$ cat src/rtl/logic_unit_pkg.sv
// Shared types and constants for the pipelined bitwise logic unit.
package logic_unit_pkg;

    localparam int MAX_WIDTH  = 64;
    localparam int MAX_STAGES = 4;

    typedef enum logic [2:0] {
        OP_AND   = 3'd0,
        OP_OR    = 3'd1,
        OP_XOR   = 3'd2,
        OP_XNOR  = 3'd3,
        OP_NAND  = 3'd4,
        OP_NOR   = 3'd5,
        OP_NOTA  = 3'd6,
        OP_PASSA = 3'd7
    } op_e;

    typedef struct packed {
        logic zero;
        logic all_ones;
        logic parity;
    } flags_t;

    // Zero-extension does not change parity, so one fixed-width helper serves every WIDTH.
    function automatic logic parity_of(input logic [MAX_WIDTH-1:0] v);
        return ^v;
    endfunction

endpackage

$ cat src/rtl/logic_unit_stage.sv
// One valid/data register slice of the logic unit pipeline with ready/advance logic.
module logic_unit_stage
    import logic_unit_pkg::*;
#(
    parameter int DW = 19
) (
    input  logic          clk,
    input  logic          rst_n,
    input  logic          in_valid,
    input  logic [DW-1:0] in_data,
    output logic          in_ready,
    output logic          out_valid,
    input  logic          out_ready,
    output logic [DW-1:0] out_data
);

    logic          valid_r;
    logic [DW-1:0] data_r;

    // Slot can be refilled when empty or when its current beat moves on this cycle.
    assign in_ready  = !valid_r || out_ready;
    assign out_valid = valid_r;
    assign out_data  = data_r;

    // Slot register; data is only overwritten by a real beat so an empty slot keeps its last value.
    always_ff @(posedge clk or negedge rst_n) begin
        if (!rst_n) begin
            valid_r <= 1'b0;
            data_r  <= '0;
        end else if (in_ready) begin
            valid_r <= in_valid;
            if (in_valid) begin
                data_r <= in_data;
            end else begin
                data_r <= data_r;
            end
        end else begin
            valid_r <= valid_r;
            data_r  <= data_r;
        end
    end

endmodule

$ cat src/rtl/logic_unit_pipe.sv
// Pipelined WIDTH-bit bitwise logic unit (8 ops) with valid/ready backpressure and result flags.
// Optional LOGIC_UNIT_STATS_EN adds a saturating result_count of output handshakes.
module logic_unit_pipe
    import logic_unit_pkg::*;
#(
    parameter int WIDTH  = 16,
    parameter int STAGES = 2
) (
    input  logic             clk,
    input  logic             rst_n,
    input  logic             in_valid,
    output logic             in_ready,
    input  logic [2:0]       op,
    input  logic [WIDTH-1:0] a,
    input  logic [WIDTH-1:0] b,
    output logic             out_valid,
    input  logic             out_ready,
    output logic [WIDTH-1:0] y,
    output logic             zero,
    output logic             all_ones,
    output logic             parity
`ifdef LOGIC_UNIT_STATS_EN
    ,
    output logic [31:0]      result_count
`endif
);

    localparam int DW = WIDTH + 3;

    logic [WIDTH-1:0]     result_s;
    logic [MAX_WIDTH-1:0] result_ext_s;
    flags_t               flags_s;

    logic                 valid_s [0:STAGES];
    logic                 ready_s [0:STAGES];
    logic [DW-1:0]        data_s  [0:STAGES];

    // Operation decode on the raw inputs; flags are derived before capture so they travel with y.
    always_comb begin
        result_s     = '0;
        result_ext_s = '0;
        case (op_e'(op))
            OP_AND:   result_s = a & b;
            OP_OR:    result_s = a | b;
            OP_XOR:   result_s = a ^ b;
            OP_XNOR:  result_s = ~(a ^ b);
            OP_NAND:  result_s = ~(a & b);
            OP_NOR:   result_s = ~(a | b);
            OP_NOTA:  result_s = ~a;
            OP_PASSA: result_s = a;
            default:  result_s = a;
        endcase
        result_ext_s[WIDTH-1:0] = result_s;
        flags_s.zero            = (result_s == '0);
        flags_s.all_ones        = &result_s;
        flags_s.parity          = parity_of(result_ext_s);
    end

    assign valid_s[0]      = in_valid;
    assign data_s[0]       = {result_s, flags_s};
    assign ready_s[STAGES] = out_ready;
    assign in_ready        = ready_s[0];

    for (genvar k = 0; k < STAGES; k++) begin : g_stage
        logic_unit_stage #(
            .DW(DW)
        ) u_stage (
            .clk      (clk),
            .rst_n    (rst_n),
            .in_valid (valid_s[k]),
            .in_data  (data_s[k]),
            .in_ready (ready_s[k]),
            .out_valid(valid_s[k+1]),
            .out_ready(ready_s[k+1]),
            .out_data (data_s[k+1])
        );
    end

    assign out_valid = valid_s[STAGES];
    assign {y, zero, all_ones, parity} = data_s[STAGES];

`ifdef LOGIC_UNIT_STATS_EN
    logic [31:0] count_r;

    // Saturating count of delivered results.
    always_ff @(posedge clk or negedge rst_n) begin
        if (!rst_n) begin
            count_r <= 32'd0;
        end else if (out_valid && out_ready && (count_r != 32'hFFFF_FFFF)) begin
            count_r <= count_r + 32'd1;
        end else begin
            count_r <= count_r;
        end
    end

    assign result_count = count_r;
`endif

endmodule

$ cat config.mk
export PLATFORM = ihp-sg13g2
export DESIGN_NAME = logic_unit_pipe
export DESIGN_NICKNAME = d
export VERILOG_FILES = /design/src/rtl/logic_unit_pkg.sv /design/src/rtl/logic_unit_stage.sv /design/src/rtl/logic_unit_pipe.sv
export SDC_FILE = /design/constraint.sdc
export NUM_CORES = 1
export LEC_CHECK = 0
export BUFFER_PORTS_ARGS = -buffer_cell sg13g2_buf_2
export CORE_AREA = 18 18 121 124
export CTS_CLUSTER_DIAMETER = 60
export CTS_CLUSTER_SIZE = 8
export DETAILED_ROUTE_END_ITERATION = 8
export DIE_AREA = 0 0 139 142
export GPL_ROUTABILITY_DRIVEN = 0
export PLACE_DENSITY = 0.82
export SLEW_MARGIN = 25
export SYNTH_ARGS = -nofsm -noshare
export SYNTH_HDL_FRONTEND = slang
export SYNTH_SLANG_ARGS = --single-unit
$ cat constraint.sdc
create_clock -name clk -period 1.88 [get_ports clk]
set_input_delay 0.282 -clock clk [delete_from_list [all_inputs] [get_ports clk]]
set_output_delay 0.282 -clock clk [all_outputs]
set_load 0.02 [all_outputs]
**Yosys cells after proc, flatten, opt, wreduce, memory -nomap -nowiden**

Cells that the tools add are included.

- Flip-flop bits (word level): 40
- Bits of input ports: 39
- Output and inout bits: 21
- Logic and storage cells: 29

- Equal/unequal tests: 7
- Muxes and demuxes: 1
- Bitwise logic cells: 7
- Reduce and logical (&&, ||, !) cells: 10

Operators by type and width:

| cell | count |
|---|---|
| $pmux 16 s8 | 1 |
| $not 16->16 | 4 |
| $reduce_xor 64->1 | 1 |
| $and 16x16->16 | 1 |
| $logic_not 16->1 | 1 |
| $or 16x16->16 | 1 |
| $reduce_and 16->1 | 1 |
| $xor 16x16->16 | 1 |
| $eq 3x3->1 const B | 4 |
| $eq 3x2->1 const B | 2 |
| $reduce_and 2->1 | 2 |
| $eq 3x1->1 const B | 1 |
| $logic_not 3->1 | 1 |
| $logic_not 1->1 | 2 |
| $logic_or 1x1->1 | 2 |

**Logic depth before layout (Yosys ltp)**

Gate-level depths: netlist (run 1).

- Word-level depth: 4
- Mapped depth: 12
- Gate-level depth less buffers: 9

**Modules after synthesis**

Synthesis (run 1) repeated with hierarchy kept, for this count alone.

- Cells, all modules: 381
- Area, all modules: 6121.8 um^2

Modules (own cells, without submodules):

| module | times used | cells an instance | area each (um^2) | sequential area each (um^2) |
|---|---|---|---|---|
| logic_unit_pipe | 1 | 293 | 3233.3 | 0.0 |
| logic_unit_stage | 2 | 44 | 1444.3 | 979.8 |

**Worst setup path before layout (run 1)**

No wires, ideal clock.

- Path type: input port to flip-flop
- Start point: in op[0]
- End point: reg g_stage[0].u_stage.data_r[0]
- Library setup time: 0.128 ns
- Arrival: 1.411 ns
- Required time: 1.752 ns
- Setup slack: 0.341 ns
- Cell stages on the path: 12
- Buffers on the path: 3
- Cell sequence: buf_16 -> and2_2 -> buf_8 -> buf_16 -> a21o_1 -> o21ai_1 -> nand3_1 -> xor2_1 -> xnor2_1 -> xnor2_1 -> xnor2_1 -> o21ai_1

- Cells in the longest elaborated chain, start to end: 3
- Elaborated cells on any way between the ends: 10
- Those cells by class: 7 x eq/ne; 1 x mux; 2 x reduce/logical

Ends and longest elaborated chain:

| what | line | source |
|---|---|---|
| from (decl) | logic_unit_pipe.sv:13 | `input logic [2:0] op,` |
| $eq 3x3->1, or another cell as far along | logic_unit_pipe.sv:42 | `case (op_e'(op))` |
| $pmux 16 s8 (*) | logic_unit_pipe.sv:42 |  |
| $reduce_xor 64->1 (*) | logic_unit_pkg.sv:26 | `return ^v;` |
| to (signal assigned) | logic_unit_stage.sv:33 | `data_r <= in_data;` |
| to (signal assigned) | logic_unit_stage.sv:35 | `data_r <= data_r;` |
| to (signal assigned) | logic_unit_stage.sv:39 | `data_r <= data_r;` |
| to (decl) | logic_unit_stage.sv:18 | `logic [DW-1:0] data_r;` |

Every way passes the cells marked *; elsewhere a longest branch is shown, timed or not.
A chain may end at the register's enable or synchronous reset.

**Worst setup path after layout (run 1)**

Ends and elaborated chain as after synthesis.

==> summary by stage, run 1 <==
STA
Setup violations remaining at the end of the flow were counted as 0. Static timing analysis puts the maximum clock frequency at between 600 and 700 MHz. Counting I/O delays and the setup requirement, the final critical path takes between 1.5 and 2 ns. The final number of max-transition violations is 0. After routing, the total negative slack on setup checks comes to 0 ns. For the pin with the worst max-slew slack, the measured transition is approximately 0.30 ns. The final clock period utilization by the worst path is 0.8491.

Setup repair after global routing left no endpoint under its margin. The number of max-fanout violations in the final report was 0. The worst clock skew is between 0.002 and 0.003 ns. The final count of hold timing violations is 0. The max-slew headroom at the worst pin is 0.8786.

Worst setup path
The endpoint class of the critical path is a register. The required arrival time at the worst endpoint is 1.97 ns. The startpoint kind of the worst setup timing path is a primary input.

The maximum net fanout on the critical path is 8. For the worst flop-to-flop path, the logic depth is 7. The data arrival time of the critical path is 1.69 ns.

The type of the worst setup path is in2reg.

Detailed routing
In this run, the number of DRC markers left after iteration 0 of detailed routing was approximately 220. The average detailed-routed wire length per instance is between 20 and 25 microns. The post-route antenna net violation count is 0. The final layout contains routed wiring with a total length of between 10000 and 15000 microns.

The via-per-instance ratio is roughly 6.3. The routed layout has about 3000 vias. The first detailed-routing pass ran for 4 iterations. In the routed design, unresolved DRC markers number 0.

Global route
The initial antenna violation count came to 0. The maximum number of pins on one net before global-route repair is 9. The residual overflow from global routing is 0. The first global-routing pass estimated 18020 microns of wire. The global-route total usage across every layer is 0.07849.

The number of global-route vias before repair is 2994.

Layout
The share of the core filled with cells in the final layout is 0.6220. The number of diodes is 0. The count of non-filler cells in the finished layout is about 490.

The final layout contains around 530 nets. The proportion of layout cells with a drive suffix above 1 is 0.1897. Counting the fill cells in the layout gives approximately 560. The growth of design area from synthesis to finish is 6.678%.

Floorplan
In this run the standard cell core region covers between 0.01 and 0.015 sq mm. The effective utilization at floorplan is 0.5831. The I/O pin count is 60. The tap cell instance count is 0. The die area is just under 0.02 sq mm.

The die is approximately 140 microns tall. Row generation in the floorplan step produced 27 rows. The horizontal die dimension is about 140 microns.

Outcome
The run finished with clean final reports.

Place
The placed wire-length estimate after detailed placement is roughly 9200 microns. After detailed placement, the design holds a cell count of roughly 480. The number of I/O port buffers is a little under 60.

Logic synthesis
The number of distinct library cells after synthesis is 26. The flip-flop and latch count after synthesis is 40. The proportion of netlist area held by the largest area contributor is 0.3206.

Counting every net in the synthesized netlist gives 459. The number of warnings printed during yosys synthesis is 1. Counting instances in the post-synthesis netlist gives the leading cell types as sg13g2_nand2_1, sg13g2_dfrbpq_1, sg13g2_o21ai_1, sg13g2_nor3_1, sg13g2_nand3_1. The sequential cell area fraction in the yosys report is 0.3206. Each instance of the synthesized netlist takes up on average about 15 sq um. The synthesized netlist occupies a cell area of about 0.0061 sq mm. Among all cell types in the netlist, the one instantiated most often is sg13g2_nand2_1.

The largest total area in the synthesized netlist belongs to sg13g2_dfrbpq_1. In the synthesized netlist the dominant register cell turns out to be sg13g2_dfrbpq_1. Synthesis produced 420 cells. By area the synthesized netlist is led by sg13g2_dfrbpq_1, sg13g2_xnor2_1, sg13g2_nand2_1.

Power
IR analysis of the VDD net gives a maximum drop of between 5000 and 6000 uV. The total power density per cell area is around 370 mW/mm^2. The total power draw is 0.002436 W. Summed over all cells, the static leakage comes to 283.3 nW.

Clocking
Post-CTS repair changed the size of 0 cells. Counting along the longest clock path gives a buffer depth of 2. The hold buffer count at cts is 0. The total clock buffers created by CTS is 9. For the worst-skew pair, the clock arrives at the later sink with an insertion delay of around 0.22 ns.

The number of H-tree levels is 3. The post-CTS setup buffer count is 0. The CTS tree is built. CTS placed an instance of sg13g2_buf_4 at the clock tree root.

Clock-pin slew was measured on the worst setup and hold paths at 0.04 ns. Counting every sink on the clock net gives 40.

Hold path
The cell count of the worst hold path is 2. The worst hold path belongs to the class in2reg.

Run
Max-cap violations in this run came to 0.
[per-stage QoR]
stage               instance area (sq um)  hold slack, ns  worst slack [ns]
floorplan                            6113          0.2605            0.3413
global placement                     6390          0.2727           0.08345
detailed placement                   6390          0.2770           0.06054
CTS                                  6521          0.2264            0.2932
global route                         6521          0.2242            0.1805
finish                               6521          0.2330            0.2837
[kinds of logic (layout without fill, tap and decap cells)]
group | Yosys count | after routing | synth area share
muxes | 18 | 18 | 0.05343
DFF | 40 | 40 | 0.3206
buffers and inverters | 79 | 144 | 0.1327
and+or+nand+nor | 181 | 181 | 0.2980
xor gates and xnor gates | 31 | 31 | 0.07361
AOI/OAI and AO/OA | 71 | 71 | 0.1217
[critical path, cell delays in order]
cell and delay [ns]:
sg13g2_buf_2 0.10, sg13g2_buf_2 0.14, sg13g2_buf_2 0.12, sg13g2_nand2_1 0.07, sg13g2_nand2_1 0.05, sg13g2_a221oi_1 0.09, sg13g2_nor4_2 0.27, sg13g2_xnor2_1 0.16
sg13g2_xnor2_1 0.12, sg13g2_xnor2_1 0.12, sg13g2_xnor2_1 0.09, sg13g2_o21ai_1 0.08
[layout by cell type (no fill, tap or decap), drive strengths merged, types with 16 or more instances in the layout]
cell type / netlist / final
a21oi: 16 / 16
buf: 61 / 126
dfrbpq: 40 / 40
inv: 18 / 18
mux2: 18 / 18
nand2: 48 / 48
nand2b: 19 / 19
nand3: 32 / 32
nand3b: 17 / 17
nor3: 33 / 33
nor4: 20 / 20
o21ai: 35 / 35
xnor2: 28 / 28
[flip-flops by register name (all words and copies together), names as in the netlist]
signal / flops
g_stage.u_stage.out_data: 38
g_stage.u_stage.out_valid: 2
[layout make-up]
cell class              count  area, sq um  area share
multi-input cells         301         3342      0.5125
flip-flops and latches     40         1960      0.3005
repair buffers            117        990.7      0.1519
clock buffers               9        130.6     0.02003
inverters                  18        97.98     0.01503
[layer usage]
metal	up-vias	wire length (microns)	track usage
Metal1	1612	-	-
Metal2	1343	5856	0.2156
Metal3	92	4618	0.1128
Metal4	0	559	0
Metal5	-	0	0
[report_power, final]
| part | internal (W) | switching, W |
|---|---|---|
| logic | 0.000308 | 0.000354 |
| registers | 0.00138 | 0.0000566 |
| clock network | 0.000175 | 0.000164 |
[path summary, 6_finish.rpt]
| check | to | start | slack, ns |
|---|---|---|---|
| setup reg to reg | g_stage[0].u_stage.out_data[14] | g_stage[1].u_stage.out_valid | 0.59 |
| max in group asynchronous | g_stage[0].u_stage.out_data[17] | rst_n | 1.15 |
| setup / recovery | g_stage[0].u_stage.out_data[0] | op[0] | 0.28 |
| hold / removal | g_stage[0].u_stage.out_valid | in_valid | 0.23 |
| hold reg to reg | g_stage[1].u_stage.out_data[13] | g_stage[1].u_stage.out_data[13] | 0.28 |
| min in group asynchronous | g_stage[0].u_stage.out_data[13] | rst_n | 0.27 |
No activity file was read; power rests on OpenSTA's default activity.
==> run 2, diff against run 1 <==
--- a/config.mk
+++ b/config.mk
@@ -6,13 +6,13 @@
 export NUM_CORES = 1
 export LEC_CHECK = 0
 export BUFFER_PORTS_ARGS = -buffer_cell sg13g2_buf_2
-export CORE_AREA = 18 18 121 124
+export CORE_AREA = 18 18 127 130
 export CTS_CLUSTER_DIAMETER = 60
 export CTS_CLUSTER_SIZE = 8
 export DETAILED_ROUTE_END_ITERATION = 8
-export DIE_AREA = 0 0 139 142
+export DIE_AREA = 0 0 145 148
 export GPL_ROUTABILITY_DRIVEN = 0
-export PLACE_DENSITY = 0.82
+export PLACE_DENSITY = 0.77
 export SLEW_MARGIN = 25
 export SYNTH_ARGS = -nofsm -noshare
 export SYNTH_HDL_FRONTEND = slang
==> constraint.sdc (replaced) <==
create_clock -name clk -period 1.3 [get_ports clk]
set_input_delay 0.195 -clock clk [delete_from_list [all_inputs] [get_ports clk]]
set_output_delay 0.195 -clock clk [all_outputs]
set_load 0.02 [all_outputs]
==> run 2 against run 1 <==
Against the previous run:
- the run now ends with setup timing unresolved
- register-to-register slack worse by 0.47 ns
- sequential power rose by 45%
- global-route usage up 0.54 points
- wire length increased by 20%
- critical endpoint is now g_stage[0].u_stage.out_data[2]
==> summary by stage, run 2 (synthesized netlist as in run 1, its figures left out) <==
Detailed routing
The first-pass detailed-route iteration total came to 5 (was 4). The post-route antenna net violation count was 0 (unchanged). The starting DRC count in detailed routing is 271 (was 221). The average detailed-routed wire length per instance is 22.18 microns (was 22.75 microns). The wire length the detailed router placed on Metal2 is 7151 microns (was 5856 microns). The post-route DRC violation count is 0 (unchanged). The Metal4 wire length came to 646 microns (was 559 microns). The wire length on Metal3 was 5434 microns (was 4618 microns).

The via count is 3514 (was 3047). The via-per-instance ratio is 5.886 (was 6.282). The final routed wirelength across all metal layers is 13240 microns (was 11040 microns).

Global route
The layer with the highest usage after global routing is Metal2 (unchanged). The global routing Metal4 resource utilization is 0.004401 (was 0). The initial antenna violation count came to 0 (unchanged). The number of global-route vias before repair was 3451 (was 2994).

The residual overflow from global routing is 0 (unchanged). The global routing usage on Metal3 came to 0.1200 (was 0.1128). The first-pass GRT wire length came to 21310 microns (was 18020 microns). The global-route total usage across every layer came to 0.08391 (was 0.07849). The maximum number of pins on one net before global-route repair is 9 (unchanged).

The global-route track usage on Metal2 came to 0.2269 (was 0.2156).

Place
The worst setup slack after placement is -0.4320 ns (was 0.06054 ns). The number of cells after detailed placement is 573 (was 476). The number of I/O port buffers is 59 (unchanged). The placement-stage cell area is 0.007319 sq mm (was 0.006390 sq mm). The placed wire-length estimate after detailed placement is 10270 microns (was 9197 microns).

Layout
Top library cells by usage in the layout, fill and taps aside: sg13g2_buf_1, sg13g2_buf_2, sg13g2_nand2_1, sg13g2_dfrbpq_1, sg13g2_o21ai_1 (was sg13g2_buf_2, sg13g2_buf_1, sg13g2_nand2_1, sg13g2_dfrbpq_1, sg13g2_o21ai_1). The number of nets in the final layout is 638 (was 526). The number of diodes was 0 (unchanged).

The proportion of layout cells with a drive suffix above 1 is 0.2429 (was 0.1897). The final-layout fill cell count is 610 (was 555). The post-layout instance area was 0.007878 sq mm (was 0.006521 sq mm). The number of flip-flops in the largest register is 38 (unchanged). The count of non-filler cells in the finished layout is 597 (was 485). The growth of design area from synthesis to finish was 28.88% (was 6.678%). The most common library cell in the layout ignoring fill and taps was sg13g2_buf_1 (was sg13g2_buf_2).

Clocking
The deepest clock path buffer count was 2 (unchanged). The total clock buffers created by CTS came to 9 (unchanged). The clock transition at the registers of the reported paths came to 0.04 ns (about the same). The buffer cell driving the clock tree root is sg13g2_buf_4 (unchanged). The clock latency of the later-clocked register in the worst-skew pair came to 0.22 ns (about the same).

The number of sinks driven by the clock tree is 40 (unchanged). The CTS tree is built (unchanged). The number of H-tree levels is 3 (unchanged).

Power
The clock network power share is 0.135 (was 0.139). The switching share of total power is 0.2456 (was 0.2358). The total power density per cell area is 474.8 mW/mm^2 (was 373.5 mW/mm^2). The maximum resistive drop on vdd is 8880 uV (was 5652 uV).

The relative contribution of sequential cells to total power is 0.556 (was 0.589). The leakage power total is 304.8 nW (was 283.3 nW). The net load switching power is 0.0009188 W (was 0.0005742 W). The combinational group share of total power is 0.309 (was 0.272). The internal power contribution is 0.002822 W (was 0.001861 W).

Run
The number of max-cap violations is 0 (unchanged).

Worst setup path
The internal reg-to-reg setup slack is 0.12 ns (was 0.59 ns). The endpoint of the worst register-to-register path was g_stage[0].u_stage.out_data[2] (was g_stage[0].u_stage.out_data[14]). The number of cells on the worst reg-to-reg path is 6 (was 7). The type of the worst setup path is in2reg (unchanged). Cell-by-cell trace of the critical path: buf_8 -> buf_8 -> buf_8 -> buf_8 -> nand3_1 -> nand3_1 -> nor4_2 -> and2_1 -> nand4_1 -> nor4_2 -> a21o_1 (was buf_2 -> buf_2 -> buf_2 -> nand2_1 -> nand2_1 -> a221oi_1 -> nor4_2 -> xnor2_1 -> xnor2_1 -> xnor2_1 -> xnor2_1 -> o21ai_1). The endpoint class of the critical path is a register (unchanged). The kind of cell adding the most delay to the critical path is simple AND/OR/NAND/NOR gates (was XOR/XNOR gates). The maximum net fanout on the critical path came to 8 (unchanged).

The cell with the largest stage delay on the worst path is sg13g2_nor4_2 (unchanged). The startpoint kind of the worst setup timing path was a primary input (unchanged). The peak per-stage delay on the critical path is 0.24 ns (was 0.27 ns). The cell seen most often among critical-path stages is sg13g2_buf_8 (was sg13g2_xnor2_1). The sum of buffers and inverters on the critical path is 4 (was 3). The data arrival time of the critical path is 1.50 ns (was 1.69 ns). The required arrival time at the worst endpoint is 1.40 ns (was 1.97 ns). The beginning of the worst register-to-register path is g_stage[0].u_stage.out_valid (was g_stage[1].u_stage.out_valid). The start point of the critical path is op[2] (was op[0]).

STA
The final number of max-transition violations is 0 (unchanged). The final critical delay including setup and external delays is 1.400 ns. The worst-margin pin slew is 0.2468 ns (was 0.3045 ns).

The final count of hold timing violations is 0 (unchanged). The setup TNS is -0.2432 ns (was 0 ns). The max-slew headroom at the worst pin came to 0.9016 (was 0.8786). The worst clock skew came to 0.004514 ns (was 0.002940 ns).

Of the available clock period, the critical path in the final layout requires 1.077. The setup slack after layout is -0.09995 ns (was 0.2837 ns). The total of endpoints with negative setup slack in the final report is 3 (was 0). Setup repair after global routing missed its margin: yes (was no). The maximum clock rate is 714.3 MHz. The number of max-fanout violations in the final report is 0 (unchanged). The hold slack is 0.1540 ns (was 0.2330 ns).

Hold path
The start point of the worst min-delay path is in_valid (unchanged). The classification of the worst-slack hold path is in2reg (unchanged). The endpoint with the worst hold slack is g_stage[0].u_stage.out_valid (unchanged). The cell count of the worst hold path came to 2 (unchanged).

Floorplan
The tap cell instance count is 0 (unchanged). The vertical die dimension is 148 microns (was 142 microns). The core footprint is 0.01189 sq mm (was 0.01048 sq mm).

The die area is 0.02146 sq mm (was 0.01974 sq mm). The effective utilization at floorplan is 0.5140 (was 0.5831). The horizontal die dimension was 145 microns (was 139 microns).

The I/O pin count is 60 (unchanged). The standard-cell row count is 29 (was 27).

Outcome
Status: complete, but fails checks (was complete, no violations). The final reports fail on setup timing.
-- run 2: cell count changes in the layout (fill, tap and decap cells not counted), sizes merged --
cell / change
buf: +112
-- run 2: layer usage --
layer,vias up,part of all wire
Metal1,1839,-
Metal2,1550,0.54
Metal3,123,0.41
Metal4,2,0.049
Metal5,-,0.00068
-- run 2: worst max path at each step --
| stage | to | slack, ns | cells after the start |
|---|---|---|---|
| floorplan | g_stage[0].u_stage.out_data[0] | -0.15 | 12 |
| global route | g_stage[0].u_stage.out_data[2] | -0.16 | 11 |
| CTS | g_stage[0].u_stage.out_data[0] | -0.04 | 11 |
| global placement | g_stage[0].u_stage.out_data[1] | -0.38 | 12 |
| finish | g_stage[0].u_stage.out_data[2] | -0.1 | 11 |
| detailed placement | g_stage[0].u_stage.out_data[1] | -0.43 | 12 |
-- run 2: metrics by stage --
step | utilization | power (W)
2_1_floorplan | - | 0.002815
3_3_place_gp | 0.6155 | 0.003149
3_5_place_dp | 0.6155 | 0.003185
4_1_cts | 0.6517 | 0.003731
5_1_grt | 0.6625 | 0.003923
6_report | 0.6625 | 0.003741
-- run 2: cell type report --
class	instances	area, sq um	share of cell area
Sequential cell	40	1960	0.2487
Multi-Input combinational cell	301	3466	0.4399
Inverter	18	97.98	0.01244
Clock buffer	9	130.6	0.01658
Timing Repair Buffer	229	2224	0.2824
-- run 2: power groups by stage --
stage | combinational (W) | clock [W] | sequential (W)
5_1_grt | 0.00126 | 0.000561 | 0.00210
6_report | 0.00116 | 0.000506 | 0.00208
4_1_cts | 0.00113 | 0.000516 | 0.00208
3_5_place_dp | 0.00109 | 0 | 0.00210
3_3_place_gp | 0.00106 | 0 | 0.00209
2_1_floorplan | 0.000743 | 0 | 0.00207
-- run 2: timing repair --
action / CTS / global route
pin swaps: 23 / 15
resized for setup: 23 / 19
hold buffers: 0 / 0
setup endpoints to repair: 3 / 3
setup buffers: 14 / 3
==> run 3, diff against run 2 <==
--- a/config.mk
+++ b/config.mk
@@ -5,14 +5,15 @@
 export SDC_FILE = /design/constraint.sdc
 export NUM_CORES = 1
 export LEC_CHECK = 0
-export BUFFER_PORTS_ARGS = -buffer_cell sg13g2_buf_2
-export CORE_AREA = 18 18 127 130
+export ABC_AREA = 1
+export CORE_AREA = 18 18 131 134
 export CTS_CLUSTER_DIAMETER = 60
 export CTS_CLUSTER_SIZE = 8
 export DETAILED_ROUTE_END_ITERATION = 8
-export DIE_AREA = 0 0 145 148
+export DIE_AREA = 0 0 149 152
+export DONT_BUFFER_PORTS = 1
 export GPL_ROUTABILITY_DRIVEN = 0
-export PLACE_DENSITY = 0.77
+export PLACE_DENSITY = 0.82
 export SLEW_MARGIN = 25
 export SYNTH_ARGS = -nofsm -noshare
 export SYNTH_HDL_FRONTEND = slang
==> constraint.sdc (replaced) <==
create_clock -name clk -period 1.45 [get_ports clk]
set_input_delay 0.2175 -clock clk [delete_from_list [all_inputs] [get_ports clk]]
set_output_delay 0.2175 -clock clk [all_outputs]
set_load 0.02 [all_outputs]
==> run 3 against run 2 <==
Against the previous run:
- the run now ends clean
- non-clock buffer count decreased by 158
- sequential power down 9%
- core utilization up 0.089 points
- combinational power fell by 32%
- clock skew is 0.00066 ns higher
- sequential share of layout area fell by 1.7 points
- worst setup slack better by 0.29 ns
- clock-buffer cell count unchanged
- largest cell class unchanged
==> summary by stage, run 3 <==
STA
The worst path needs 1.255 ns of the cycle, external delays included. The total of endpoints with negative setup slack in the final report came to 0 (was 3). The final clock period utilization by the worst path is 0.8657. The maximum clock rate is 796.6 MHz.

The final number of max-transition violations was 0 (unchanged). The hold slack is 0.09956 ns (was 0.1540 ns). Setup repair after global routing missed its margin: no (was yes). The final count of hold timing violations is 0 (unchanged). The worst clock skew came to 0.005172 ns (was 0.004514 ns). The worst-margin pin slew came to 0.2049 ns (was 0.2468 ns). The max-slew headroom at the worst pin was 0.9183 (was 0.9016). The number of max-fanout violations in the final report is 0 (unchanged).

Detailed routing
The first-pass detailed-route iteration total was 5 (unchanged). The starting DRC count in detailed routing is 324 (was 271). The via-per-instance ratio is 5.708 (was 5.886). The final routed wirelength across all metal layers is 16300 microns (was 13240 microns). The via count is 4669 (was 3514). The post-route antenna net violation count is 0 (unchanged). The post-route DRC violation count is 0 (unchanged). The average detailed-routed wire length per instance is 19.92 microns (was 22.18 microns).

Outcome
Status: complete, no violations (was complete, but fails checks).

Worst setup path
The type of the worst setup path is in2reg (unchanged). The number of cells on the worst reg-to-reg path is 6 (unchanged). The startpoint kind of the worst setup timing path is a primary input (unchanged). The beginning of the worst register-to-register path was g_stage[1].u_stage.out_valid (was g_stage[0].u_stage.out_valid). The start point of the critical path is op[2] (unchanged). The cell with the largest stage delay on the worst path is sg13g2_xnor2_1 (was sg13g2_nor4_2).

Cell-by-cell trace of the critical path: inv_8 -> nand3_1 -> buf_8 -> nand2_1 -> nand2_1 -> nand2_1 -> nor2_1 -> nand2_1 -> nand2_2 -> xnor2_1 -> xor2_1 -> nand2_1 -> nand3_1 -> nand2_1 (was buf_8 -> buf_8 -> buf_8 -> buf_8 -> nand3_1 -> nand3_1 -> nor4_2 -> and2_1 -> nand4_1 -> nor4_2 -> a21o_1). The capture point of the critical path is g_stage[0].u_stage.out_data[0] (was g_stage[0].u_stage.out_data[2]). The maximum net fanout on the critical path came to 49 (was 8). The endpoint of the worst register-to-register path was g_stage[1].u_stage.out_data[7] (was g_stage[0].u_stage.out_data[2]). The required arrival time at the worst endpoint is 1.55 ns (was 1.40 ns). The endpoint class of the critical path was a register (unchanged).

The internal reg-to-reg setup slack is 0.31 ns (was 0.12 ns). The cell seen most often among critical-path stages is sg13g2_nand2_1 (was sg13g2_buf_8). The peak per-stage delay on the critical path is 0.15 ns (was 0.24 ns). The data arrival time of the critical path came to 1.36 ns (was 1.50 ns).

Power
The maximum resistive drop on vdd came to 6838 uV (was 8880 uV). The net load switching power is 0.0008204 W (was 0.0009188 W). The switching share of total power came to 0.2620 (was 0.2456). The internal power contribution is 0.002311 W (was 0.002822 W).

The clock network power share is 0.139 (was 0.135). The leakage power total is 305.2 nW (was 304.8 nW). The total power draw is 0.003132 W (was 0.003741 W). The total power density per cell area is 370.6 mW/mm^2 (was 474.8 mW/mm^2). The combinational group share of total power came to 0.253 (was 0.309). The relative contribution of sequential cells to total power is 0.608 (was 0.556).

Clocking
The clock transition at the registers of the reported paths is 0.04 ns (about the same). The deepest clock path buffer count is 2 (unchanged). The clock latency of the later-clocked register in the worst-skew pair is 0.22 ns (about the same).

The quantity of gates resized following cts is 0 (was 23). The CTS tree is built (unchanged). The hold buffer count at cts is 0 (unchanged). The number of sinks driven by the clock tree came to 40 (unchanged). The post-CTS setup buffer count is 0 (was 14). The buffer cell driving the clock tree root was sg13g2_buf_4 (unchanged). The number of H-tree levels is 3 (unchanged).

The total clock buffers created by CTS is 9 (unchanged).

Logic synthesis
The predominant post-synthesis flop cell is sg13g2_dfrbpq_1 (unchanged). The number of distinct library cells after synthesis is 23 (was 26). Most numerous cell types in the synthesized netlist: sg13g2_nand2_1, sg13g2_nor2_1, sg13g2_inv_1, sg13g2_nand3_1, sg13g2_dfrbpq_1 (was sg13g2_nand2_1, sg13g2_dfrbpq_1, sg13g2_o21ai_1, sg13g2_nor3_1, sg13g2_nand3_1). The proportion of netlist area held by the largest area contributor is 0.3012 (was 0.3206). The number of warnings printed during yosys synthesis came to 1 (unchanged). Area contributors post-synth: sg13g2_nand2_1, sg13g2_dfrbpq_1, sg13g2_nor2_1 (was sg13g2_dfrbpq_1, sg13g2_xnor2_1, sg13g2_nand2_1). The net count of the mapped netlist is 827 (was 459).

The leading area contributor after synthesis is sg13g2_nand2_1 (was sg13g2_dfrbpq_1). The leading cell type by number of instances after synthesis is sg13g2_nand2_1 (unchanged). The post-synthesis cell count is 788 (was 420).

The sequential cell area fraction in the yosys report is 0.2385 (was 0.3206). The average size of a mapped cell is 10.43 sq um (was 14.55 sq um). The flip-flop and latch count after synthesis was 40 (unchanged). The area of the mapped netlist came to 0.008216 sq mm (was 0.006113 sq mm).

Layout
Top library cells by usage in the layout, fill and taps aside: sg13g2_nand2_1, sg13g2_nor2_1, sg13g2_inv_1, sg13g2_nand3_1, sg13g2_buf_1 (was sg13g2_buf_1, sg13g2_buf_2, sg13g2_nand2_1, sg13g2_dfrbpq_1, sg13g2_o21ai_1). The proportion of layout cells with a drive suffix above 1 is 0.1088 (was 0.2429). The growth of design area from synthesis to finish was 2.849% (was 28.88%). The post-layout instance area is 0.008450 sq mm (was 0.007878 sq mm).

The number of diodes is 0 (unchanged). The most common library cell in the layout ignoring fill and taps is sg13g2_nand2_1 (was sg13g2_buf_1). The final-layout fill cell count is 726 (was 610).

The number of flip-flops in the largest register is 38 (unchanged). The number of nets in the final layout is 859 (was 638).

Floorplan
The I/O pin count was 60 (unchanged). The effective utilization at floorplan was 0.6450 (was 0.5140). The core footprint is 0.01274 sq mm (was 0.01189 sq mm).

The tap cell instance count is 0 (unchanged). The horizontal die dimension is 149 microns (was 145 microns). The standard-cell row count is 30 (was 29). The vertical die dimension is 152 microns (was 148 microns). The die area is 0.02265 sq mm (was 0.02146 sq mm).

Hold path
The classification of the worst-slack hold path is in2async (was in2reg).

Global route
The maximum number of pins on one net before global-route repair is 50 (was 9). The global-route total usage across every layer was 0.09821 (was 0.08391). The initial antenna violation count is 0 (unchanged). The residual overflow from global routing came to 0 (unchanged). The number of global-route vias before repair is 4385 (was 3451). The first-pass GRT wire length was 26590 microns (was 21310 microns).

Place
The placed wire-length estimate after detailed placement was 13470 microns (was 10270 microns). The number of I/O port buffers came to 0 (was 59). The placement-stage cell area was 0.008319 sq mm (was 0.007319 sq mm).

Run
The number of max-cap violations was 0 (unchanged).
[run 3: cell types whose count changed in the layout (fill, tap and decap cells not counted), sizes merged, moves of 17 or more]
cell	before	now
nand3b	17	0
nor3	33	4
o21ai	35	10
nor2	2	137
inv	18	68
buf	238	80
nand2	48	380
nand2b	19	2
[run 3: worst min-delay path by stage]
stage                                    from                              to  slack (ns)
3_3_place_gp   g_stage[0].u_stage.out_data[7]  g_stage[1].u_stage.out_data[7]        0.29
6_report                                rst_n  g_stage[1].u_stage.out_data[6]         0.1
5_1_grt                                 rst_n  g_stage[1].u_stage.out_data[6]        0.09
2_1_floorplan  g_stage[1].u_stage.out_data[7]  g_stage[1].u_stage.out_data[7]        0.27
4_1_cts                                 rst_n  g_stage[0].u_stage.out_data[5]        0.11
3_5_place_dp   g_stage[0].u_stage.out_data[8]  g_stage[0].u_stage.out_data[8]        0.29
[run 3: power groups by stage]
| stage | sequential [W] | clock [W] | combinational (W) |
|---|---|---|---|
| 5_1_grt | 0.00193 | 0.000483 | 0.000891 |
| 4_1_cts | 0.00192 | 0.000445 | 0.000786 |
| 3_5_place_dp | 0.00193 | 0 | 0.000784 |
| 2_1_floorplan | 0.00181 | 0 | 0.000762 |
| 3_3_place_gp | 0.00192 | 0 | 0.000751 |
| 6_report | 0.00190 | 0.000435 | 0.000792 |
[run 3: through the flow]
stage | setup TNS, ns | cells | util | setup WS (ns)
detailed placement | -0.06476 | 809 | 0.6531 | -0.03920
global route | 0 | 818 | 0.6634 | 0.03833
floorplan | 0 | 788 | - | 0.06278
CTS | 0 | 818 | 0.6634 | 0.1993
finish | 0 | 818 | 0.6634 | 0.1947
global placement | 0 | 809 | 0.6531 | 0.01092
[run 3: per-layer routing]
metal,share of wire,GRT usage,vias up,wire (microns)
Metal1,-,-,2464,-
Metal2,0.51,0.2515,2019,8281
Metal3,0.43,0.1503,184,6958
Metal4,0.064,0.001189,2,1048
Metal5,0.00043,0,-,7
[run 3: worst max-delay path, delay by kind of cell]
kind / cells / cell delay (ns)
buffers and inverters: 2 / 0.14
AND/OR/NAND/NOR: 10 / 0.70
XOR/XNOR: 2 / 0.29
[run 3: layout make-up]
class / count / area, sq um / area share
Multi-Input combinational cell: 630 / 5206 / 0.6161
Clock buffer: 9 / 130.6 / 0.01546
Inverter: 68 / 393.7 / 0.04660
Timing Repair Buffer: 71 / 760.2 / 0.08997
Sequential cell: 40 / 1960 / 0.2319
[run 3: cell families after synthesis]
kind of cell	Yosys count	share of synthesized area
buffers and inverters	118	0.1279
and+or+nand+nor	574	0.5448
AOI/OAI and AO/OA	26	0.02871
DFF	40	0.2385
xor gates and xnor gates	14	0.02473
muxes	16	0.03534
